$ cat config.mk
export PLATFORM = ihp-sg13g2
export DESIGN_NAME = argmax_classifier
export DESIGN_NICKNAME = d
export VERILOG_FILES = /design/src/rtl/argmax_classifier.sv
export SDC_FILE = /design/constraint.sdc
export NUM_CORES = 1
export LEC_CHECK = 0
export BUFFER_PORTS_ARGS = -buffer_cell sg13g2_buf_2
export CAP_MARGIN = 20
export CORE_UTILIZATION = 33
export CTS_CLUSTER_DIAMETER = 100
export DETAILED_ROUTE_END_ITERATION = 6
export SLEW_MARGIN = 0
export SYNTH_ARGS = -nofsm -noshare
export SYNTH_HDL_FRONTEND = slang
export SYNTH_SLANG_ARGS = --single-unit
$ cat constraint.sdc
create_clock -name clk -period 4.7 [get_ports clk]
set_clock_uncertainty 0.2 [all_clocks]
set_input_delay 0.94 -clock clk [delete_from_list [all_inputs] [get_ports clk]]
set_output_delay 0.94 -clock clk [all_outputs]
set_load 0.005 [all_outputs]
$ cat src/rtl/argmax_classifier.sv
// Argmax stage: captures the dense-layer score vector on a rising in_valid edge
// and scans it one element per cycle with one signed comparator.
module argmax_classifier #(
  parameter int CLASS_NB = 10,
  parameter int WIDTH    = 16,
  parameter int IDX_W    = 4
) (
  input  logic                    clk,
  input  logic                    reset,
  input  logic                    enable,
  input  logic signed [WIDTH-1:0] in_data [0:CLASS_NB-1],
  input  logic                    in_valid,
  output logic [IDX_W-1:0]        class_out,
  output logic signed [WIDTH-1:0] max_out,
  output logic                    class_done,
  output logic                    class_valid,
  output logic                    busy
);

  localparam logic [IDX_W-1:0] LAST_IDX = IDX_W'(CLASS_NB - 1);

  typedef enum logic {S_IDLE, S_SCAN} state_t;

  state_t r_state;
  state_t w_state_nxt;

  logic signed [WIDTH-1:0] r_buf [0:CLASS_NB-1];
  logic [IDX_W-1:0]        r_idx;
  logic [IDX_W-1:0]        r_best_idx;
  logic signed [WIDTH-1:0] r_best_val;
  logic                    r_in_valid_q;
  logic [IDX_W-1:0]        r_class_out;
  logic signed [WIDTH-1:0] r_max_out;
  logic                    r_class_done;
  logic                    r_class_valid;

  logic                    w_start;
  logic                    w_capture;
  logic                    w_take;
  logic                    w_finish;
  logic [IDX_W-1:0]        w_cand_idx;
  logic signed [WIDTH-1:0] w_cand_val;

  // Rising edge only, so a level that stays high starts a single scan.
  assign w_start = enable && in_valid && !r_in_valid_q;

  // State register
  always_ff @(posedge clk or posedge reset) begin
    if (reset) r_state <= S_IDLE;
    else       r_state <= w_state_nxt;
  end

  // Next-state logic
  always_comb begin
    w_state_nxt = r_state;
    case (r_state)
      S_IDLE: if (w_start) w_state_nxt = S_SCAN;
      S_SCAN: if (!enable || (r_idx == LAST_IDX)) w_state_nxt = S_IDLE;
      default: w_state_nxt = S_IDLE;
    endcase
  end

  // Output / datapath control
  always_comb begin
    busy       = (r_state == S_SCAN);
    w_capture  = (r_state == S_IDLE) && w_start;
    w_take     = 1'b0;
    w_finish   = 1'b0;
    w_cand_idx = r_best_idx;
    w_cand_val = r_best_val;
    if (r_state == S_SCAN && enable) begin
      // Strictly greater keeps the lowest index on ties.
      w_take   = (r_buf[r_idx] > r_best_val);
      w_finish = (r_idx == LAST_IDX);
      if (w_take) begin
        w_cand_idx = r_idx;
        w_cand_val = r_buf[r_idx];
      end
    end
  end

  always_ff @(posedge clk or posedge reset) begin
    if (reset) r_in_valid_q <= 1'b0;
    else       r_in_valid_q <= in_valid;
  end

  always_ff @(posedge clk or posedge reset) begin
    if (reset) begin
      for (int i = 0; i < CLASS_NB; i++) r_buf[i] <= '0;
      r_idx      <= '0;
      r_best_idx <= '0;
      r_best_val <= '0;
    end else if (w_capture) begin
      for (int i = 0; i < CLASS_NB; i++) r_buf[i] <= in_data[i];
      r_idx      <= IDX_W'(1);
      r_best_idx <= '0;
      r_best_val <= in_data[0];
    end else if (r_state == S_SCAN && enable) begin
      r_best_idx <= w_cand_idx;
      r_best_val <= w_cand_val;
      if (!w_finish) r_idx <= r_idx + IDX_W'(1);
    end
  end

  always_ff @(posedge clk or posedge reset) begin
    if (reset) begin
      r_class_out   <= '0;
      r_max_out     <= '0;
      r_class_done  <= 1'b0;
      r_class_valid <= 1'b0;
    end else begin
      r_class_done <= w_finish;
      if (w_capture) r_class_valid <= 1'b0;
      if (w_finish) begin
        r_class_out   <= w_cand_idx;
        r_max_out     <= w_cand_val;
        r_class_valid <= 1'b1;
      end
    end
  end

  assign class_out   = r_class_out;
  assign max_out     = r_max_out;
  assign class_done  = r_class_done;
  assign class_valid = r_class_valid;

endmodule

* After elaboration in Yosys (flattened, before gate mapping)
Index checks and enable logic that the tools add are counted.
** Operators by class
- Add/subtract/negate cells :: 1
- Order comparisons :: 2
- Equality and inequality tests :: 2
- Muxes and demuxes :: 20
- Bitwise gates (word level) :: 2
- Reduce and logical (&&, ||, !) cells :: 10
** Operators with widths (number)
- 16-bit two-way mux :: 6
- 16-bit binary-select mux with 4-bit select :: 1
- 4-bit two-way mux :: 7
- 16-bit greater-than comparator :: 1
- 5-bit greater-or-equal comparator, second input constant :: 1
- 1-bit two-way mux :: 5
- 4-bit inverter with 5-bit output :: 1
- 4-bit by 1-bit adder with 4-bit output, second input constant :: 1
- 4-bit == test, second input constant :: 1
- 1-bit logical AND :: 4
- 2-bit nonzero test :: 2
- 1-bit logical NOT :: 2
- 2-bit != test, second input constant :: 1
- 1-bit case mux with 2 select lines :: 1
- 2-bit AND reduction :: 1
- 1-bit logical OR :: 1
- 1-bit inverter :: 1
** Word-level totals
- Flip-flop bits (word level) :: 208
- Input bits :: 164
- Output and inout bits :: 23
- Word-level logic and storage cells :: 56

* Longest topological paths before layout
Gate-level depths: netlist (run 1).
- Word-level depth :: 9
- Gate-level depth with buffers :: 16
- Gate-level depth less buffers :: 10

* Least setup slack after synthesis (run 1)
Ideal clock, no wire load.
- Kind :: flip-flop to flip-flop
- Start :: register r_idx[0]
- End :: register r_max_out[1] (netlist: max_out[1])
- Library setup time :: 122 ps
- Arrival time :: 1964 ps
- Required time :: 4378 ps
- Path slack :: 2415 ps
- Stages on the path, launching flop included :: 15
- Path buffers :: 4
- Period minus slack after synthesis :: 2285 ps
- Cell sequence :: dfrbpq_1 buf_16 buf_16 mux4_1 nor2_1 or3_1 a221oi_1 nand4_1 or2_1 or4_1 a221oi_1 buf_4 buf_16 mux2_2 mux2_1
** On the way
- Cells in the longest elaborated chain, start to end :: 7
- Elaborated cells on any way between the ends :: 9
- Those cells by class :: order compare: 1; eq/ne: 1; mux: 6; bitwise: 1
** RTL lines
- start: declaration :: line 28 : logic [IDX_W-1:0] r_idx;
- start signal: assignment :: line 101 : if (!w_finish) r_idx <= r_idx + IDX_W'(1);
- 4-bit inverter with 5-bit output (implied by the code) :: line 73, 77
- 16-bit binary-select mux with 4-bit select :: line 73, 77
- 16-bit two-way mux (implied by the code) (2 in a row) :: line 73, 77
- 16-bit greater-than comparator :: line 73 : w_take = (r_buf[r_idx] > r_best_val);
- 16-bit two-way mux :: line 75 : if (w_take) begin
- 16-bit two-way mux :: line 71 : if (r_state == S_SCAN && enable) begin
- end signal: assignment :: line 116 : r_max_out <= w_cand_val;
- end: declaration :: line 33 : logic signed [WIDTH-1:0] r_max_out;
Several ways; a longest one is shown, not always the timed one. The select of a mux whose other input is x is not followed.
A chain may end at the register's enable or synchronous reset.

* Final worst setup path (run 1)
- Start :: register r_idx[0]
- End :: register r_best_idx[3]
** On the way
- Cells in the longest elaborated chain, start to end :: 9
** RTL lines
- 4-bit inverter with 5-bit output (implied by the code) :: line 73
- 16-bit binary-select mux with 4-bit select :: line 73
- 16-bit two-way mux (implied by the code) (2 in a row) :: line 73
- 16-bit greater-than comparator :: line 73
- 4-bit two-way mux :: line 75
- 4-bit two-way mux :: line 71
- 4-bit two-way mux :: line 98 : end else if (r_state == S_SCAN && enable) begin
- 4-bit two-way mux :: line 93 : end else if (w_capture) begin
- end signal: assignment :: line 99 : r_best_idx <= w_cand_idx;
- end: declaration :: line 29 : logic [IDX_W-1:0] r_best_idx;
Every way passes these cells. The select of a mux whose other input is x is not followed.

==> reports/summary.txt, run 1 <==
status = completed
Critical Path Max Stage Delay = 260 ps
worst-skew pair later-pin latency = 300 ps
Clock Pin Slew Worst Setup and Hold Paths = 30 ps
post-route ant nets = 0
final wirelength = 40.5 mm
most used cell along the critical path = buf_1
Worst R2R Path Depth = 15
drt first pass iters = 4
CTS tree = done
WL/cell = 39.7 µm
Final WS setup = 1500 ps
terminus of the critical flop-to-flop path = r_best_idx[3]
die area = 0.0728 mm²
post-cts resize count = 0
worst path bufs/invs = 5
minimum clock period = 3200 ps
net count after synthesis = 926
pins over their fanout limit = 0
worst path cell trace = buf_1 > buf_1 > buf_1 > mux2_1 > a22oi_1 > o21ai_1 > xor2_1 > nor3_1 > nand3_1 > or4_1 > a221oi_1 > buf_1 > buf_1 > mux2_2 > o21ai_1
Leak = 2200 nW
Post-CTS Setup Bufs = 0
Max IR drop VDD = 2.84 mV
top cells by area, synth = dfrbpq_1 56%, mux2_1 24%, mux4_1 2.9%, o21ai_1 1.7%, mux2_2 1.3%
hpwl dp = 33.4 mm
Area Overhead vs Synth = 16.7%
Die Y = 270 µm
total CTS buffers = 31
IO Count = 187
Data arrival, critical path = 3170 ps
core box area = 0.0540 mm²
vias in the first global route = 7398
Initial Util = 33.7%
Worst path slowest cell = buf_1
total track usage = 7.24%
HP Class = reg -> reg
initial antenna violation count = 0
tapcell count = 0
# clock sinks = 208
CP startpoint = r_idx[0]
Critical Path Source Type = flop
post-synth top area share = 56.0%
Syn Inst Count = 762
# setup viols final = 0
flops & latches, synth = 208
Max-Slew Margin vs Limit = 74.9%
Ys Warns = 1
FMAX = 312 MHz
Total Neg Setup Slack = 0 ps
Cells on Worst Hold Path = 2
most frequent cells in the layout = 238 x mux2_1, 208 x dfrbpq_1, 187 x buf_2
R2R Setup Slk = 1500 ps
Post-CTS Hold Fix Bufs = 0
Root Buffer = buf_8
Mapped Area = 0.0182 mm²
via count = 6621
Synth area leader = dfrbpq_1
Inserted Diodes = 0
Post-Place Setup Slack = 1490 ps
Slew Limit Fails = 0
max_cap viols = 0
Worst Setup EP = r_best_idx[3]
std cell rows = 61
Pwr Density = 281 mW/mm²
share of cells above drive strength 1 = 23.1%
CP delay by family, top = buffers and inverters
WP data required = 4670 ps
Final #Nets = 1186
global-route wire length before repair = 59.2 mm
maximum number of pins on one net before global-route repair = 9
Worst Tran Pin Value = 629 ps
RSZ-0062 raised after global routing = false
CTS H-Tree Depth = 2
Seq/Total Area, Yosys = 56.0%
Worst path depth = 15
Distinct cells, synth = 35
# DRC = 0
final period utilization = 68.2%
crit end category = flop
number of buffers added on ports = 186
crit path max fanout = 8
CP Class = reg -> reg
clock buffer depth = 3
commonest non-fill, non-tap cell in the layout = mux2_1
DR vias/cell = 6.48
Die Wd = 270 µm
global route total overflow = 0
DRT iter0 DRCs = 331
GPL Wtd Cong = 0.531
Hold Path Origin = class_out[2]
Hold Fails Final Rpt = 0
Syn Area/Cell = 23.9 µm²
r2r startpoint = r_idx[0]
-- state kept, by name (all words and copies together) (netlist names) --
register,cells
class_valid,1
class_done,1
r_best_idx,4
r_in_valid_q,1
class_out,4
busy,1
max_out,16
r_idx,4
r_best_val,16
r_buf,160
-- cells by family after synthesis --
kind of cell              count (synthesis)  synth area share (%)
and+or+nand+nor                         113                  5.51
xor gates and xnor gates                  8                 0.638
buffers and inverters                    81                  4.86
AOI/OAI and AO/OA                        88                  5.04
muxes                                   264                  28.0
DFF                                     208                  56.0
-- per-stage QoR --
stage	util, %	instances	area [µm²]	hold slack [ps]	power [mW]
6_report	39.3	1022	21200	85.6	5.96
5_1_grt	39.3	1022	21200	107	6.21
4_1_cts	39.3	1022	21200	92.7	5.99
3_5_place_dp	36.7	989	19800	84.5	4.54
3_3_place_gp	36.7	989	19800	82.2	4.53
2_1_floorplan	-	762	18200	62.3	4.20
-- tightest hold or removal path, cell delays in order (launching register included) --
cell and delay, ps:
dfrbpq_1 170, nand2_1 40, o21ai_1 40
-- cell usage after synthesis (all sizes together) --
| cell | number |
|---|---|
| a21o | 9 |
| a21oi | 14 |
| a221oi | 9 |
| a22oi | 21 |
| and2 | 7 |
| and3 | 3 |
| and4 | 3 |
| buf | 55 |
| dfrbpq | 208 |
| inv | 26 |
| mux2 | 250 |
| mux4 | 14 |
| nand2 | 30 |
| nand2b | 6 |
| nand3 | 16 |
| nand3b | 1 |
| nand4 | 5 |
| nor2 | 19 |
| nor2b | 7 |
| nor3 | 7 |
| nor4 | 2 |
| o21ai | 35 |
| or2 | 4 |
| or3 | 2 |
| or4 | 1 |
| xnor2 | 6 |
| xor2 | 2 |
-- how the worst min path moves through the flow --
stage               slack [ps]            to
global placement            80  class_out[2]
global route               110  class_out[2]
detailed placement          80    r_buf[158]
finish                      90  class_out[2]
CTS                         90  class_out[2]
floorplan                   60    r_buf[158]
-- power by group --
part | internal (mW) | switching (mW)
logic | 0.743 | 0.664
registers | 2.93 | 0.183
clock network | 0.938 | 0.501
-- layout make-up --
| cell class | count | area [µm²] |
|---|---|---|
| Fill cell | 3231 | 32800 |
| Sequential cell | 208 | 10200 |
| Timing Repair Buffer | 282 | 2390 |
| Inverter | 26 | 143 |
| Clock buffer | 33 | 1390 |
| Multi-Input combinational cell | 473 | 7130 |
-- metal layers --
| metal | up-vias | routed length (µm) | part of all wire (%) | global-route usage, % |
|---|---|---|---|---|
| Metal2 | 3099 | 21200 | 52 | 17.2 |
| Metal5 | - | 80 | 0.20 | 0 |
| Metal4 | 3 | 557 | 1.4 | 0 |
| Metal3 | 66 | 18700 | 46 | 12.2 |
| Metal1 | 3453 | - | - | - |
Power figures use the tool's default switching activity.
==> run 2: changes to the inputs <==
- clock period: 4.7 -> 3.1 ns (I/O delays scaled with it)
==> run 2 against run 1 <==
Compared with the run above:
- combinational power rose by 55%
- sequential power rose by 52%
- non-clock buffer count rose by 21
- sequential share of layout area fell by 0.52 points
- sequential cell count did not move
- critical path depth did not move
- utilization rose by 0.43 points
- clock-buffer cell count did not move
- routed wire length barely moved
- final area rose by 1.1%
- setup slack got worse by 1200 ps
- worst hold slack got worse by 4.9 ps
==> reports/summary.txt, run 2 (synthesized netlist as in run 1, its figures left out) <==
status = completed
CP startpoint = r_idx[1]
worst path cell trace = buf_4 > buf_2 > buf_1 > mux2_1 > nand3_1 > nand4_1 > o21ai_1 > nand3_1 > a221oi_1 > or4_1 > a221oi_1 > buf_8 > buf_2 > mux2_2 > o21ai_1
maximum number of pins on one net before global-route repair = 9 (unchanged)
IO Count = 187 (unchanged)
Max-Slew Margin vs Limit = 75.9% (+1.0 points)
total CTS buffers = 31 (unchanged)
Worst Tran Pin Value = 604 ps (-25.2 ps)
Die Wd = 270 µm (unchanged)
Area Overhead vs Synth = 17.9%
total track usage = 7.20% (-0.037 points)
post-cts resize count = 0 (unchanged)
drt first pass iters = 4 (unchanged)
Top reg by flops = r_buf
initial antenna violation count = 0 (unchanged)
Clock Pin Slew Worst Setup and Hold Paths = 30 ps (about the same)
WP data required = 3080 ps (-1590 ps)
DRT iter0 DRCs = 305 (-7.9%)
Max IR drop VDD = 3.19 mV (+13%)
Total Neg Setup Slack = 0 ps (unchanged)
Hold Fails Final Rpt = 0 (unchanged)
dpl cells = 1010 (+2.1%)
Initial Util = 33.7% (unchanged)
global-route wire length before repair = 58.7 mm (-0.94%)
crit path max fanout = 8 (unchanged)
share of cells above drive strength 1 = 24.0% (+0.88 points)
Data arrival, critical path = 2790 ps (-380 ps)
Final WS setup = 287 ps (-1210 ps)
pins over their fanout limit = 0 (unchanged)
non-filler cells, final = 1043 (+2.1%)
# setup viols final = 0 (unchanged)
minimum clock period = 2810 ps (-391 ps)
vias in the first global route = 7457 (+0.80%)
commonest non-fill, non-tap cell in the layout = mux2_1
DR vias/cell = 6.39 (-1.3%)
CTS tree = done
FMAX = 356 MHz (+14%)
Hold Path Origin = class_out[2]
Worst path slowest cell = nand4_1
Root Buffer = buf_8
Leak = 2190 nW (-0.34%)
WL/cell = 38.9 µm (-2.0%)
Finished Core Util = 39.7% (+0.43 points)
final period utilization = 90.7% (+23 points)
HP Class = reg -> reg
std cell rows = 61 (unchanged)
RSZ-0062 raised after global routing = false
max reg flops = 160 (unchanged)
most frequent cells in the layout = 238 x mux2_1, 208 x dfrbpq_1, 196 x buf_2
Post-Place Setup Slack = 316 ps (-1170 ps)
CP delay by family, top = buffers and inverters
Final Power = 9.11 mW (+53%)
r2r startpoint = r_idx[1]
CTS H-Tree Depth = 2 (unchanged)
hpwl dp = 33.3 mm (-0.45%)
clock buffer depth = 3 (unchanged)
max_cap viols = 0 (unchanged)
fin area = 0.0215 mm² (+1.1%)
number of buffers added on ports = 186 (unchanged)
crit end category = flop
Pwr Density = 424 mW/mm² (+51%)
CP Class = reg -> reg
tapcell count = 0 (unchanged)
Post-CTS Setup Bufs = 0 (unchanged)
Area after DPL = 0.0201 mm² (+1.2%)
via count = 6666 (+0.68%)
global route total overflow = 0 (unchanged)
Final #Nets = 1207 (+1.8%)
# clock sinks = 208 (unchanged)
worst path bufs/invs = 5 (unchanged)
Die Y = 270 µm (unchanged)
Critical Path Max Stage Delay = 310 ps (+50 ps)
GPL Wtd Cong = 0.534 (+0.60%)
die area = 0.0728 mm² (unchanged)
final wirelength = 40.5 mm (about the same)
core box area = 0.0540 mm² (unchanged)
post-route ant nets = 0 (unchanged)
# DRC = 0 (unchanged)
Slew Limit Fails = 0 (unchanged)
worst-skew pair later-pin latency = 310 ps (about the same)
Post-CTS Hold Fix Bufs = 0 (unchanged)
Inserted Diodes = 0 (unchanged)
Worst Hold Margin = 80.7 ps (-4.90 ps)
Critical Path Source Type = flop
## run 2: path summary, 6_finish.rpt
| kind | to | slack [ps] | depth (start not counted) |
|---|---|---|---|
| worst max-delay path | r_best_idx[0] | 290 | 15 |
| worst min-delay path | class_out[2] | 80 | 2 |
| worst max register to register | r_best_idx[0] | 290 | 15 |
| worst min register to register | class_out[2] | 80 | 2 |
| max in group asynchronous | r_buf[153] | 1420 | 6 |
| min in group asynchronous | r_buf[95] | 380 | 2 |
## run 2: where the power goes
part           internal (mW)  switching (mW)
registers               4.45           0.283
clock network           1.42           0.772
logic                   1.17            1.02
total                   7.04            2.07
## run 2: layout make-up
type / count / area (µm²)
Timing Repair Buffer: 303 / 2620
Sequential cell: 208 / 10200
Inverter: 26 / 143
Clock buffer: 33 / 1390
Fill cell: 3222 / 32500
Multi-Input combinational cell: 473 / 7130
## run 2: worst min-delay path, cell delays in order, from the launching register on
cell	delay, ps
dfrbpq_1	170
nand2_1	30
o21ai_1	40
## run 2: per-layer routing
metal   vias up  global-route usage [%]  wire length [µm]
Metal3       67                    12.4             19200
Metal4        0                   0.118               449
Metal5        -                       0                 0
Metal1     3507                       -                 -
Metal2     3092                    16.7             20900
==> run 3: changes to the inputs <==
- CORE_ASPECT_RATIO: default -> 0.8
- SKIP_CTS_REPAIR_TIMING: default -> 1
- clock period: 3.1 -> 2.8 ns (I/O delays scaled with it)
==> run 3 against run 2 <==
Compared with the run above:
- clock power up 10%
- first-iteration DRC count shrank 32%
- highest routed layer is now Metal5
- final cell count grew 1.2%
- critical path type unchanged
==> reports/summary.txt, run 3 (synthesized netlist as in run 1, its figures left out) <==
Slew Limit Fails = 0 (unchanged)
Die Wd = 298 µm (+10%)
Critical Path Max Stage Delay = 310 ps (about the same)
share of cells above drive strength 1 = 24.9% (+0.94 points)
Metal4 WL = 342 µm (-24%)
Worst path slowest cell = dfrbpq_1
DR WL Metal3 = 20.8 mm (+8.1%)
fin area = 0.0217 mm² (+0.90%)
maximum number of pins on one net before global-route repair = 9 (unchanged)
CP delay by family, top = simple AND/OR/NAND/NOR gates
Leak = 2220 nW (+1.2%)
Worst R2R Path Depth = 12 (-3)
status = completed
vias in the first global route = 7749 (+3.9%)
Final #Nets = 1220 (+1.1%)
worst path cell trace = buf_1 > buf_2 > nor2_1 > or3_1 > a221oi_1 > nand4_1 > or2_1 > or4_1 > a221oi_1 > buf_4 > mux2_2 > mux2_1
number of buffers added on ports = 186 (unchanged)
CP startpoint = r_idx[2]
crit end category = flop
r2r startpoint = r_idx[2]
tapcell count = 0 (unchanged)
core box area = 0.0545 mm² (+0.88%)
Clock Pin Slew Worst Setup and Hold Paths = 30 ps (about the same)
max reg flops = 160 (unchanged)
Hold Fails Final Rpt = 0 (unchanged)
most frequent cells in the layout = 237 x mux2_1, 208 x dfrbpq_1, 200 x buf_2
IO Count = 187 (unchanged)
Worst Tran Pin Value = 694 ps (+89.9 ps)
commonest non-fill, non-tap cell in the layout = mux2_1
final wirelength = 42.2 mm (+4.2%)
DR vias/cell = 6.38 (-0.22%)
# setup viols final = 0 (unchanged)
minimum clock period = 2660 ps (-155 ps)
Area Overhead vs Synth = 19.0%
CTS H-Tree Depth = 2 (unchanged)
non-filler cells, final = 1056 (+1.2%)
Root Buffer = buf_8
most used cell along the critical path = a221oi_1
Net Switching = 2.35 mW (+14%)
Worst Setup EP = max_out[12]
Layout fillers = 3204 (-0.56%)
Total Neg Setup Slack = 0 ps (unchanged)
dpl cells = 1016 (+0.59%)
WL/cell = 40.0 µm (+2.9%)
crit path max fanout = 7 (-1)
die area = 0.0729 mm² (+0.14%)
Top reg by flops = r_buf
Pwr Density = 471 mW/mm² (+11%)
GPL Wtd Cong = 0.529 (-0.82%)
std cell rows = 55 (-9.8%)
via count = 6734 (+1.0%)
initial antenna violation count = 0 (unchanged)
max_cap viols = 0 (unchanged)
# clock sinks = 208 (unchanged)
Data arrival, critical path = 2640 ps (-150 ps)
Worst path depth = 12 (-3)
DRT iter0 DRCs = 206 (-32%)
combinational power share = 24.8% (+0.8 points)
Inserted Diodes = 0 (unchanged)
Seq pwr share = 51.4% (-0.5 points)
DRT Metal2 WL = 21.1 mm (+1.2%)
worst path bufs/invs = 3 (-2)
Initial Util = 33.4% (-0.29 points)
Max IR drop VDD = 5.83 mV (+83%)
Max-Slew Margin vs Limit = 72.3% (-3.6 points)
final period utilization = 94.9% (+4.2 points)
Switching Share = 23.1% (+0.33 points)
internal cell power = 7.85 mW (+12%)
clock buffer depth = 3 (unchanged)
total track usage = 7.43% (+0.23 points)
post-route ant nets = 0 (unchanged)
terminus of the critical flop-to-flop path = max_out[12]
Hold Path Origin = max_out[15]
worst-skew pair later-pin latency = 300 ps (about the same)
Die Y = 245 µm (-9.2%)
hpwl dp = 35.0 mm (+5.2%)
# DRC = 0 (unchanged)
total CTS buffers = 31 (unchanged)
Register Area = 0.0102 mm² (unchanged)
CP Class = reg -> reg
FMAX = 376 MHz (+5.8%)
HP Class = reg -> reg
drt first pass iters = 4 (unchanged)
Area after DPL = 0.0202 mm² (+0.55%)
global route total overflow = 0 (unchanged)
Worst Hold Margin = 84.4 ps (+3.64 ps)
Clock Power Share = 23.8% (-0.3 points)
area of the multi-input gates = 0.00714 mm² (+0.18%)
R2R Setup Slk = 140 ps (-140 ps)
CTS tree = done
global-route wire length before repair = 60.7 mm (+3.5%)
WP data required = 2780 ps (-300 ps)
pins over their fanout limit = 0 (unchanged)
Critical Path Source Type = flop
-- run 3: how the worst min path moves through the flow --
stage,end,slack [ps],depth (start not counted)
2_1_floorplan,r_buf[158],60,2
3_3_place_gp,class_out[2],70,2
3_5_place_dp,max_out[15],80,2
4_1_cts,max_out[15],90,2
5_1_grt,class_out[2],100,2
6_report,max_out[15],80,2
-- run 3: power by group through the flow --
stage | clock network (mW) | registers [mW] | logic, mW
floorplan | 0 | 5.15 | 1.90
global placement | 0 | 5.28 | 2.44
detailed placement | 0 | 5.28 | 2.47
CTS | 2.45 | 5.25 | 2.48
global route | 2.56 | 5.31 | 2.74
finish | 2.43 | 5.25 | 2.53
-- run 3: per-stage QoR --
step	setup slack [ps]	power, mW	utilization, %
2_1_floorplan	43.9	7.05	-
3_3_place_gp	207	7.72	37.1
3_5_place_dp	117	7.74	37.1
4_1_cts	97.0	10.2	39.6
5_1_grt	-0.133	10.6	39.8
6_report	143	10.2	39.8
-- run 3: worst reg2reg max path, delay by kind of cell (launching register included) --
family | cells | stage delay (ps)
and+or+nand+nor | 5 | 770
DFF | 1 | 310
buffers and inverters | 3 | 540
AOI/OAI and AO/OA | 2 | 420
muxes | 2 | 320
-- run 3: layer usage --
layer   vias to the layer above  global-route usage, %  share of wire, %
Metal1                     3522                      -                 -
Metal2                     3148                   16.7                50
Metal3                       62                   13.3                49
Metal4                        2                      0              0.81
Metal5                        -                      0             0.033
-- run 3: cell type report --
cell class	instances	share of cell area, %
Inverter	26	0.662
Timing Repair Buffer	316	12.9
Sequential cell	208	47.0
Multi-Input combinational cell	473	33.0
Clock buffer	33	6.41
